==> config.mk <==
export PLATFORM = asap7
export DESIGN_NAME = tx_arbiter
export DESIGN_NICKNAME = d
export VERILOG_FILES = /design/src/rtl/tx_arbiter.sv
export SDC_FILE = /design/constraint.sdc
export NUM_CORES = 1
export LEC_CHECK = 0
export BUFFER_PORTS_ARGS = -buffer_cell BUFx2_ASAP7_75t_R
export CAP_MARGIN = 20
export CORE_AREA = 1 1 17.3 12.7
export CORNER = BC
export DETAILED_ROUTE_END_ITERATION = 8
export DIE_AREA = 0 0 18.3 13.7
export GPL_TIMING_DRIVEN = 0
export HOLD_SLACK_MARGIN = 6.0
export MAX_ROUTING_LAYER = M5
export PLACE_DENSITY = 0.87
export SLEW_MARGIN = 30
export SYNTH_ARGS = -nofsm -noshare
export SYNTH_HDL_FRONTEND = slang
export SYNTH_SLANG_ARGS = --single-unit
==> constraint.sdc <==
# times in ps, capacitances in fF
create_clock -name Clk_S -period 510 [get_ports Clk_S]
set_input_delay 102 -clock Clk_S [delete_from_list [all_inputs] [get_ports Clk_S]]
set_output_delay 102 -clock Clk_S [all_outputs]
set_load 0.5 [all_outputs]
==> src/rtl/tx_arbiter.sv <==
// tx_arbiter: round-robin scheduler sharing one serial transmitter between
// NUM_REQ packet sources. It captures the winner's flit, drives the
// TX_Data/TX_Data_Valid handshake, follows TX_Ready through acceptance and
// completion, then pulses Ack for the winner.
// Optional feature: define TX_ARB_WATCHDOG_EN to abort a transfer that stays
// in SEND/WAIT_DONE for WD_LIMIT cycles (Tx_Err pulse, no Ack).
module tx_arbiter #(
    parameter int NUM_REQ  = 4,
    parameter int DATA_W   = 55,
    parameter int WD_LIMIT = 255
) (
    input  logic                       Clk_S,
    input  logic                       Rst_n,
    input  logic [NUM_REQ-1:0]         Req,
    input  logic [NUM_REQ*DATA_W-1:0]  Req_Data,
    output logic [NUM_REQ-1:0]         Ack,
    output logic [DATA_W-1:0]          TX_Data,
    output logic                       TX_Data_Valid,
    input  logic                       TX_Ready,
    output logic [$clog2(NUM_REQ)-1:0] Grant_Id,
    output logic                       Busy,
    output logic                       Tx_Err
);

    localparam int IDX_W = $clog2(NUM_REQ);

    typedef enum logic [1:0] {
        S_IDLE      = 2'd0,
        S_SEND      = 2'd1,
        S_WAIT_DONE = 2'd2
    } state_t;

    state_t              r_state;
    state_t              w_state_nxt;
    logic [IDX_W-1:0]    r_rr_ptr;
    logic [IDX_W-1:0]    w_rr_nxt;
    logic [IDX_W-1:0]    r_grant;
    logic [IDX_W-1:0]    w_grant_nxt;
    logic [DATA_W-1:0]   r_tx_data;
    logic [DATA_W-1:0]   w_data_nxt;
    logic                r_tx_valid;
    logic                w_valid_nxt;
    logic [NUM_REQ-1:0]  r_ack;
    logic [NUM_REQ-1:0]  w_ack_nxt;

    logic                w_found;
    logic [IDX_W-1:0]    w_winner;
    logic [IDX_W-1:0]    w_idx;
    logic [DATA_W-1:0]   w_win_data;

`ifdef TX_ARB_WATCHDOG_EN
    localparam int WD_W = $clog2(WD_LIMIT + 1);

    logic [WD_W-1:0]     r_wd_cnt;
    logic [WD_W-1:0]     w_wd_nxt;
    logic                r_tx_err;
    logic                w_err_nxt;
`endif

    // Round-robin search: first requester after the last winner, wrapping
    always_comb begin
        w_found  = 1'b0;
        w_winner = '0;
        w_idx    = '0;
        for (int k = 1; k <= NUM_REQ; k++) begin
            w_idx = IDX_W'((int'(r_rr_ptr) + k) % NUM_REQ);
            if (!w_found && Req[w_idx]) begin
                w_found  = 1'b1;
                w_winner = w_idx;
            end
        end
        w_win_data = Req_Data[int'(w_winner)*DATA_W +: DATA_W];
    end

    // Next-state and registered-output values for the transfer FSM
    always_comb begin
        w_state_nxt = r_state;
        w_rr_nxt    = r_rr_ptr;
        w_grant_nxt = r_grant;
        w_data_nxt  = r_tx_data;
        w_valid_nxt = r_tx_valid;
        w_ack_nxt   = '0;
`ifdef TX_ARB_WATCHDOG_EN
        w_err_nxt   = 1'b0;
        w_wd_nxt    = r_wd_cnt + 1'b1;
`endif
        case (r_state)
            S_IDLE: begin
                w_valid_nxt = 1'b0;
                // No arbitration while Ack is still being presented
                if (TX_Ready && w_found && (r_ack == '0)) begin
                    w_data_nxt  = w_win_data;
                    w_grant_nxt = w_winner;
                    w_rr_nxt    = w_winner;
                    w_valid_nxt = 1'b1;
                    w_state_nxt = S_SEND;
                end
            end
            S_SEND: begin
                // TX_Ready lags the transmitter, so only a sampled 0 means accepted
                if (!TX_Ready) begin
                    w_valid_nxt = 1'b0;
                    w_state_nxt = S_WAIT_DONE;
                end
            end
            S_WAIT_DONE: begin
                if (TX_Ready) begin
                    w_ack_nxt[r_grant] = 1'b1;
                    w_state_nxt        = S_IDLE;
                end
            end
            default: begin
                w_valid_nxt = 1'b0;
                w_state_nxt = S_IDLE;
            end
        endcase
`ifdef TX_ARB_WATCHDOG_EN
        if (w_state_nxt != r_state) begin
            w_wd_nxt = '0;
        end
        // Abort a transfer that has not progressed; rr_ptr keeps the winner
        if ((r_state != S_IDLE) && (w_state_nxt == r_state) &&
            (r_wd_cnt == WD_W'(WD_LIMIT - 1))) begin
            w_valid_nxt = 1'b0;
            w_err_nxt   = 1'b1;
            w_wd_nxt    = '0;
            w_state_nxt = S_IDLE;
        end
`endif
    end

    // State, round-robin pointer and transmitter handshake registers
    always_ff @(posedge Clk_S or negedge Rst_n) begin
        if (!Rst_n) begin
            r_state    <= S_IDLE;
            r_rr_ptr   <= IDX_W'(NUM_REQ - 1);
            r_grant    <= '0;
            r_tx_data  <= '0;
            r_tx_valid <= 1'b0;
            r_ack      <= '0;
        end else begin
            r_state    <= w_state_nxt;
            r_rr_ptr   <= w_rr_nxt;
            r_grant    <= w_grant_nxt;
            r_tx_data  <= w_data_nxt;
            r_tx_valid <= w_valid_nxt;
            r_ack      <= w_ack_nxt;
        end
    end

`ifdef TX_ARB_WATCHDOG_EN
    // Watchdog cycle counter and abort pulse
    always_ff @(posedge Clk_S or negedge Rst_n) begin
        if (!Rst_n) begin
            r_wd_cnt <= '0;
            r_tx_err <= 1'b0;
        end else begin
            r_wd_cnt <= w_wd_nxt;
            r_tx_err <= w_err_nxt;
        end
    end

    assign Tx_Err = r_tx_err;
`else
    assign Tx_Err = 1'b0;
`endif

    assign Ack           = r_ack;
    assign TX_Data       = r_tx_data;
    assign TX_Data_Valid = r_tx_valid;
    assign Grant_Id      = r_grant;
    assign Busy          = (r_state != S_IDLE);

endmodule

==> results of run 1 <==
[layout by cell type, fill, tap and decap left out, drive strengths merged]
| master | n |
|---|---|
| AO31 | 25 |
| AND3 | 34 |
| OR2 | 3 |
| OR3 | 2 |
| NAND2 | 59 |
| BUF | 390 |
| AOI21 | 4 |
| AO221 | 31 |
| AND4 | 1 |
| OR4 | 1 |
| TIELO | 1 |
| DFFASRHQN | 66 |
| AO21 | 28 |
| AND2 | 82 |
| NAND3 | 1 |
| AO22 | 26 |
| NOR2 | 1 |
| OA21 | 1 |
| TIEHI | 66 |
| OAI21 | 2 |
| AOI221 | 26 |
| XNOR2 | 1 |
| INV | 98 |
| OA211 | 85 |
| AO211 | 1 |
| AO32 | 31 |
| OR5 | 25 |
[worst max path at each step]
stage / to / cells after the start / slack [ps]
final: TX_Data[37] / 7 / 241
after global placement: TX_Data[43] / 7 / 199
after CTS: TX_Data[40] / 7 / 248
after global routing: TX_Data[41] / 7 / 238
after floorplan: TX_Data[11] / 7 / 246
after detailed placement: TX_Data[40] / 7 / 198
[through the flow]
stage,worst slack [ps],power (mW),utilization,cells
final,241,1.58,0.637,1177
after global routing,238,1.64,0.637,1177
after CTS,248,1.58,0.637,1177
after detailed placement,198,1.42,0.628,1161
after global placement,199,1.41,0.625,1159
after floorplan,246,1.17,-,784
[per-layer routing]
layer | share of wire | vias up | global-route usage
M1 | - | 3333 | -
M2 | 0.37 | 4704 | 0.340
M3 | 0.41 | 975 | 0.232
M4 | 0.15 | 190 | 0.0495
M5 | 0.073 | 0 | 0.0624
M6 | 0 | 0 | -
M7 | 0 | - | -
[layout make-up]
type                            count  area, um^2
Sequential cell                    66        25.0
Tap cell                           86        2.51
Tie cell                           67        2.93
Clock inverter                      3       0.248
Inverter                           95        4.18
Fill cell                        1055        68.4
Buffer                             86        6.79
Clock buffer                       13        1.53
Multi-Input combinational cell    470        55.4
Timing Repair Buffer              291        21.7
[worst register-to-register path: stages (launching register included)]
cell	delay [ps]
DFFASRHQNx1	59
AND2x2	27
AO21x1	16
BUFx3	19
AOI221x1	37
BUFx2	36
AO21x1	25
OA211x2	19
[logic make-up (layout without fill, tap and decap cells)]
logic type      after synthesis  in the layout  synth area share
other cells                   2             67          0.000957
simple gates                209            209             0.209
buf+inv                     181            488             0.120
compound gates              260            260             0.395
xor+xnor                      1              1           0.00175
flops                        66             66             0.274
[flip-flops by register name, indices dropped and copies added (netlist names)]
| signal | count |
|---|---|
| Ack | 4 |
| Grant_Id | 2 |
| TX_Data | 55 |
| TX_Data_Valid | 1 |
| r_rr_ptr | 2 |
| r_state | 2 |
[power groups by stage]
stage	Sequential (mW)	Combinational, mW	Clock (mW)
floorplan	0.412	0.759	0
global placement	0.421	0.991	0
detailed placement	0.421	1.00	0
CTS	0.416	1.01	0.156
global route	0.422	1.05	0.163
finish	0.417	1.01	0.155
[synthesized netlist by cell type, drive strengths merged]
master / instances
INV: 95
BUF: 86
OA211: 85
AND2: 82
DFFASRHQN: 66
NAND2: 59
AND3: 34
AO221: 31
AO32: 31
AO21: 28
AO22: 26
AOI221: 26
AO31: 25
OR5: 25
AOI21: 4
OR2: 3
OAI21: 2
OR3: 2
AND4: 1
AO211: 1
NAND3: 1
NOR2: 1
OA21: 1
OR4: 1
TIEHI: 1
TIELO: 1
XNOR2: 1
==> flow_summary.yaml, run 1 <==
status:
  status: "complete, no violations"
worst_hold_path:
  hold_depth: 1
  whs_endpoint: "Grant_Id[1]"
  hold_class: "register to register"
  min_from: "Grant_Id[1]"
flow_run:
  max_cap_viol_count: 0
floorplanning:
  die_w_um: 18.3
  ioPinCount: 291
  coreArea_um2: 189
  die_y_um: 13.7
  die-area_um2: 251
  initial_core_util: 0.485
  rows: 43
clocking:
  cts.sinks: 66
  hold_buffers: 0
  numCtsBuffers: 9
  post_cts_resized: 0
  cts.htree.levels: 3
  path_clk_slew_ps: 17
  clock_latency_ps: 48
  clock-root-buffer: "BUFx4"
  cts_setup_buffers: 0
  cts_buffer_depth: 2
  cts_tree: "built"
timing:
  rsz0062_at_grt: "false"
  fmax_mhz: 3720
  tns_ps: 0
  fin_hold_ws_ps: 46.1
  slew_headroom: 0.745
  timing.final.crit_period_ps: 269
  setup-violations-final: 0
  fin_crit_sh: 0.528
  hold_violations: 0
  fin_skew_ps: 2.88
  slew_violations: 0
  worst_pin_slew_ps: 81.6
routing:
  antenna_left: 0
  route.m4.wl_um: 444
  via_per_inst: 7.82
  m2Wirelength_mm: 1.08
  first_iter_violations: 371
  vias: 9202
  wl_m3_mm: 1.20
  drtPass1Iterations: 4
  wl_mm: 2.94
  wl_per_cell_um: 2.50
  drc: 0
cells_and_area:
  design_area_um2: 120
  antennaDiodeCount: 0
  nets: 1313
  drive_gt1_frac: 0.544
  area_growth_pct: 31.5
critical_path:
  crit_path_start_kind: "input port"
  cp.required_ps: 555
  path_buf_inv: 3
  timing.rr.end: "TX_Data[37]"
  crit_fanout: 10
  crit_path_end_kind: "register"
  crit_path_frequent_cell: "BUFx2"
  cp_data_arrival_time_ps: 314
  r2r_start: "r_rr_ptr[1]"
  critPathKind: "input port to register"
  critical_path.startpoint: "Req[1]"
  crit_chain: "BUFx2, BUFx3, AND3x1, AOI221x1, BUFx2, AO21x1, OA211x2"
  cp_top_family: "compound AO/OA/AOI/OAI gates"
  cp_slowest_stage_delay_ps: 44
  rrSetupSlack_ps: 262
  slowest_stage: "AOI221x1"
  ff2ff_path_depth: 7
pwr:
  power.internal_mw: 0.940
  combPwrFrac: 0.639
  power.density_nw_per_um2: 13200
  switching_share: 0.406
  p_sw_mw: 0.643
  p_seq_frac: 0.263
  p_clk_frac: 0.098
  ir_drop_mv: 5.98
  p_leak_nw: 61.4
yosys:
  syn_avg_cell_area_um2: 0.127
  yosysTopAreaCellShare: 0.274
  yosysSeqAreaShare: 0.274
  synth-seq-cells: 66
  ys_types: 30
  synthTopCellsByArea: "DFFASRHQNx1, OA211x2, AND2x2, AO31x2, BUFx2"
  yosysWarnings: 1
  mappedNetlistArea_um2: 91.4
  synth.largest_area_cell: "DFFASRHQNx1"
  syn_inst: 719
global_route:
  grt_max_degree: 29
  track_usage: 0.179
  grt_remaining_overflow: 0
  grt_pass1_wl_mm: 4.44
  grt_pass1_vias: 8070
placement:
  portBuffers: 289
  gp_congestion: 0.633
  place_area_um2: 119
  hpwl_mm: 2.32
Note: power is estimated with default switching activity, not from simulation.
==> inputs of run 2 (changes only) <==
- CORE_AREA: 1 1 17.3 12.7 -> 1 1 18 13.1
- DIE_AREA: 0 0 18.3 13.7 -> 0 0 19 14.1
- PLACE_DENSITY: 0.87 -> 0.85
- clock period: 510 -> 240 ps (I/O delays scaled with it)
==> flow_summary.yaml, run 2 (synthesis gave the netlist of run 1 again) <==
critical_path:
  slowest_stage: "DFFASRHQNx1"
  rrSetupSlack_ps: 6
  cp.depth: 8
  crit_fanout: 10
  crit_path_start_kind: "register"
  ff2ff_path_depth: 8
  timing.rr.end: "TX_Data[50]"
  critPathKind: "register to register"
  cp.required_ps: 282
  cp_slowest_stage_delay_ps: 53
  cp_data_arrival_time_ps: 276
  r2r_start: "r_rr_ptr[1]"
  crit_path_end_kind: "register"
  crit_path_frequent_cell: "BUFx6f"
  crit_chain: "AND2x2, AO21x1, BUFx3, AO221x2, BUFx6f, BUFx6f, AO32x1, OA211x2"
  path_buf_inv: 3
  cp_top_family: "compound AO/OA/AOI/OAI gates"
clocking:
  path_clk_slew_ps: 17
  clock-root-buffer: "BUFx4"
  numCtsBuffers: 9
  cts.htree.levels: 3
  cts_tree: "built"
  clock_latency_ps: 47
  cts_buffer_depth: 2
  cts.sinks: 66
placement:
  portBuffers: 289
  gp_congestion: 0.699
  hpwl_mm: 2.37
  dp_slack_ps: -21.9
routing:
  drc: 0
  via_per_inst: 7.82
  wl_per_cell_um: 2.54
  vias: 9256
  first_iter_violations: 326
  wl_mm: 3.01
  m2Wirelength_mm: 1.08
  route.m4.wl_um: 493
  drtPass1Iterations: 4
  antenna_left: 0
  wl_m3_mm: 1.24
floorplanning:
  die_w_um: 19
  ioPinCount: 291
  rows: 44
  die_y_um: 14.1
  coreArea_um2: 201
  initial_core_util: 0.454
  die-area_um2: 268
global_route:
  track_usage: 0.172
  grt_pass1_wl_mm: 4.43
  grt_pass1_vias: 8263
  grt_remaining_overflow: 0
  grt_max_degree: 29
timing:
  setup-violations-final: 0
  fmax_mhz: 4270
  hold_violations: 0
  fin_crit_sh: 0.975
  fin_ws_ps: 5.95
  fin_skew_ps: 2.71
  worst_pin_slew_ps: 69.6
  rsz0062_at_grt: "false"
  slew_headroom: 0.782
  slew_violations: 0
  timing.final.crit_period_ps: 234
worst_hold_path:
  min_from: "TX_Ready"
  hold_depth: 2
  whs_endpoint: "r_state[1]"
  hold_class: "input port to register"
cells_and_area:
  largest_register_ffs: 55
  fill_cells: 1105
  layout_common_cells: "BUFx2, INVx1, OA211x2, AND2x2"
  nets: 1318
  multi_input_area_um2: 55.4
  final_util: 0.600
  antennaDiodeCount: 0
  regArea_um2: 25.0
  area_growth_pct: 32.2
  layout_commonest_cell: "BUFx2"
  drive_gt1_frac: 0.547
pwr:
  power.density_nw_per_um2: 28000
  p_leak_nw: 61.9
  ir_drop_mv: 6.57
flow_run:
  max_cap_viol_count: 0
status:
  status: "complete, no violations"
## run 2: changes by cell type in the layout (fill, tap and decap cells not counted)
cell     delta
AO221x1     -1
AO221x2     +1
BUFx3       +4
BUFx6f      +1
INVx3       -1
INVx4       +2
INVx5       -1
## run 2: area by class of cell
class / count / share of cell area
Multi-Input combinational cell: 470 / 0.458
Sequential cell: 66 / 0.207
Timing Repair Buffer: 296 / 0.184
Buffer: 86 / 0.0563
Inverter: 95 / 0.0346
Tie cell: 67 / 0.0242
Tap cell: 88 / 0.0212
Clock buffer: 13 / 0.0127
Clock inverter: 3 / 0.00205
## run 2: worst max path at each step
stage / startpoint / endpoint / slack [ps]
2_1_floorplan: r_rr_ptr[1] / TX_Data[53] / 21
3_3_place_gp: Req[1] / TX_Data[43] / -21
3_5_place_dp: Req[1] / TX_Data[40] / -22
4_1_cts: r_rr_ptr[1] / TX_Data[52] / 5
5_1_grt: r_rr_ptr[1] / TX_Data[53] / 0.6
6_report: r_rr_ptr[1] / TX_Data[50] / 6
## run 2: timing repair
action | 4_1_cts | 5_1_grt
hold buffers | 1 | 0
setup endpoints to repair | 32 | 8
hold endpoints to repair | 4 | 0
resized for setup | 0 | 2
cloned | 0 | 0
pin swaps | 1 | 1
setup buffers | 2 | 2
## run 2: power breakdown
part / internal (mW) / switching [mW] / total [mW] / leakage [nW]
Sequential: 0.722 / 0.162 / 0.884 / 7.96
Combinational: 1.13 / 1.05 / 2.18 / 52.5
Clock: 0.163 / 0.165 / 0.328 / 1.41
## run 2: through the flow
| step | total power, mW | hold slack, ps | instance area (um^2) | TNS [ps] | std cells |
|---|---|---|---|---|---|
| finish | 3.39 | 11.4 | 121 | 0 | 1184 |
| global route | 3.50 | 8.06 | 121 | 0 | 1184 |
| CTS | 3.37 | 9.09 | 121 | 0 | 1182 |
| detailed placement | 3.03 | 44.9 | 119 | -622 | 1163 |
| global placement | 3.01 | 45.2 | 118 | -581 | 1161 |
| floorplan | 2.49 | 22.2 | 94.3 | 0 | 784 |
## run 2: layer usage
metal	share of wire	up-vias	track usage
M6	0	0	-
M4	0.16	175	0.0479
M7	0	-	-
M5	0.061	0	0.0466
M3	0.41	1050	0.233
M1	-	3343	-
M2	0.36	4688	0.323
==> inputs of run 3 (changes only) <==
- BUFFER_PORTS_ARGS: -buffer_cell BUFx2_ASAP7_75t_R -> default
- CORE_AREA: 1 1 18 13.1 -> 1 1 17.3 12.7
- CTS_CLUSTER_DIAMETER: default -> 15
- DIE_AREA: 0 0 19 14.1 -> 0 0 18.3 13.7
- DONT_BUFFER_PORTS: default -> 1
- PLACE_DENSITY: 0.85 -> 0.75
==> flow_summary.yaml, run 3 (synthesis gave the netlist of run 1 again) <==
pwr:
  p_clk_frac: 0.107
  p_sw_mw: 1.29
  power.internal_mw: 1.80
  power.density_nw_per_um2: 31000
  p_leak_nw: 48.7
  ir_drop_mv: 10.8
  switching_share: 0.417
  p_seq_frac: 0.286
  combPwrFrac: 0.608
  finalPower_mw: 3.09
floorplanning:
  ioPinCount: 291
  initial_core_util: 0.485
  rows: 43
  die_y_um: 13.7
  die_w_um: 18.3
  coreArea_um2: 189
  die-area_um2: 251
cells_and_area:
  final_util: 0.529
  drive_gt1_frac: 0.384
  layout_commonest_cell: "INVx1"
  antennaDiodeCount: 0
  largest_register_ffs: 55
  layout.cells.non_filler: 895
  layout_common_cells: "INVx1, OA211x2, AND2x2, BUFx2"
  nets: 1031
  area_growth_pct: 9.10
critical_path:
  cp_data_arrival_time_ps: 270
  critical_path.startpoint: "r_rr_ptr[1]"
  crit_chain: "INVx2, BUFx6f, AO32x1, AO211x2, BUFx3, BUFx2, AO21x1, OA211x2"
  crit_path_end_kind: "register"
  crit_path_start_kind: "register"
  r2r_start: "r_rr_ptr[1]"
  crit_fanout: 10
  cp.required_ps: 275
  critPathKind: "register to register"
  cp_slowest_stage_delay_ps: 52
  slowest_stage: "DFFASRHQNx1"
routing:
  antenna_left: 0
  vias: 7891
  via_per_inst: 8.82
  wl_per_cell_um: 3.08
  wl_mm: 2.75
  first_iter_violations: 275
  drc: 0
  drtPass1Iterations: 4
timing:
  slew_violations: 0
  fin_crit_sh: 0.977
  fin_skew_ps: 3.21
  hold_violations: 0
  fin_hold_ws_ps: 13.0
  worst_pin_slew_ps: 74.1
  fmax_mhz: 4260
  timing.final.crit_period_ps: 235
  rsz0062_at_grt: "false"
  slew_headroom: 0.768
  setup-violations-final: 0
clocking:
  cts.sinks: 66
  cts.htree.levels: 3
  post_cts_resized: 0
  path_clk_slew_ps: 18
  cts_tree: "built"
  numCtsBuffers: 9
  clock-root-buffer: "BUFx4"
  clock_latency_ps: 48
  cts_buffer_depth: 2
placement:
  portBuffers: 0
  gp_congestion: 0.642
  placed_cells: 870
  hpwl_mm: 2.15
global_route:
  grt_remaining_overflow: 0
  track_usage: 0.166
  grt_max_degree: 67
  grt_pass1_wl_mm: 4.02
  grt_pass1_vias: 7157
worst_hold_path:
  min_from: "TX_Ready"
  hold_class: "input port to register"
flow_run:
  max_cap_viol_count: 0
status:
  status: "complete, no violations"
## run 3: critical path: cells and delay by family (launching register included)
kind | cells | cell delay [ps]
compound gates | 4 | 84
buf+inv | 4 | 81
flops | 1 | 52
## run 3: per-stage QoR
stage / TNS (ps) / area, um^2 / worst slack, ps
2_1_floorplan: 0 / 94.3 / 20.8
6_report: 0 / 99.8 / 5.43
3_3_place_gp: 0 / 96.8 / 0.154
5_1_grt: 0 / 99.8 / 0.398
3_5_place_dp: -0.317 / 96.8 / -0.317
4_1_cts: 0 / 99.0 / 5.88
## run 3: power groups by stage
stage / clock, mW / combinational [mW] / sequential [mW]
2_1_floorplan: 0 / 1.61 / 0.876
3_3_place_gp: 0 / 1.83 / 0.893
3_5_place_dp: 0 / 1.84 / 0.897
4_1_cts: 0.334 / 1.86 / 0.885
5_1_grt: 0.346 / 1.96 / 0.894
6_report: 0.330 / 1.88 / 0.883
## run 3: layout make-up
| cell class | instances | area, um^2 |
|---|---|---|
| fillers | 1071 | 88.9 |
| multi-input cells | 470 | 55.4 |
| flip-flops and latches | 66 | 25.0 |
| plain buffers | 86 | 6.79 |
| inverters | 95 | 4.18 |
| tie cells | 67 | 2.93 |
| well taps | 86 | 2.51 |
| clock buffers | 13 | 1.53 |
| repair buffers | 9 | 1.20 |
| clock inverters | 3 | 0.248 |
## run 3: path summary, 6_finish.rpt
path,endpoint,slack [ps],depth (start not counted)
max in group asynchronous,r_rr_ptr[1],124,4
min reg2reg,Grant_Id[1],46,1
min,r_state[0],13,2
min in group asynchronous,TX_Data[42],16,2
max,TX_Data[52],5,8
max reg2reg,TX_Data[52],5,8
## run 3: what timing repair did
item | CTS | global route
cloned | 0 | 0
hold buffers | 3 | 1
endpoints found under the hold margin | 67 | 4
setup buffers | 2 | 1
endpoints found under the setup margin | 15 | 1
## run 3: layer usage
layer	track usage	up-vias	wire length, um
M7	-	-	0
M6	-	0	0
M5	0.0646	0	219
M4	0.0613	194	437
M3	0.206	796	1090
M2	0.306	4132	1010
M1	-	2769	-
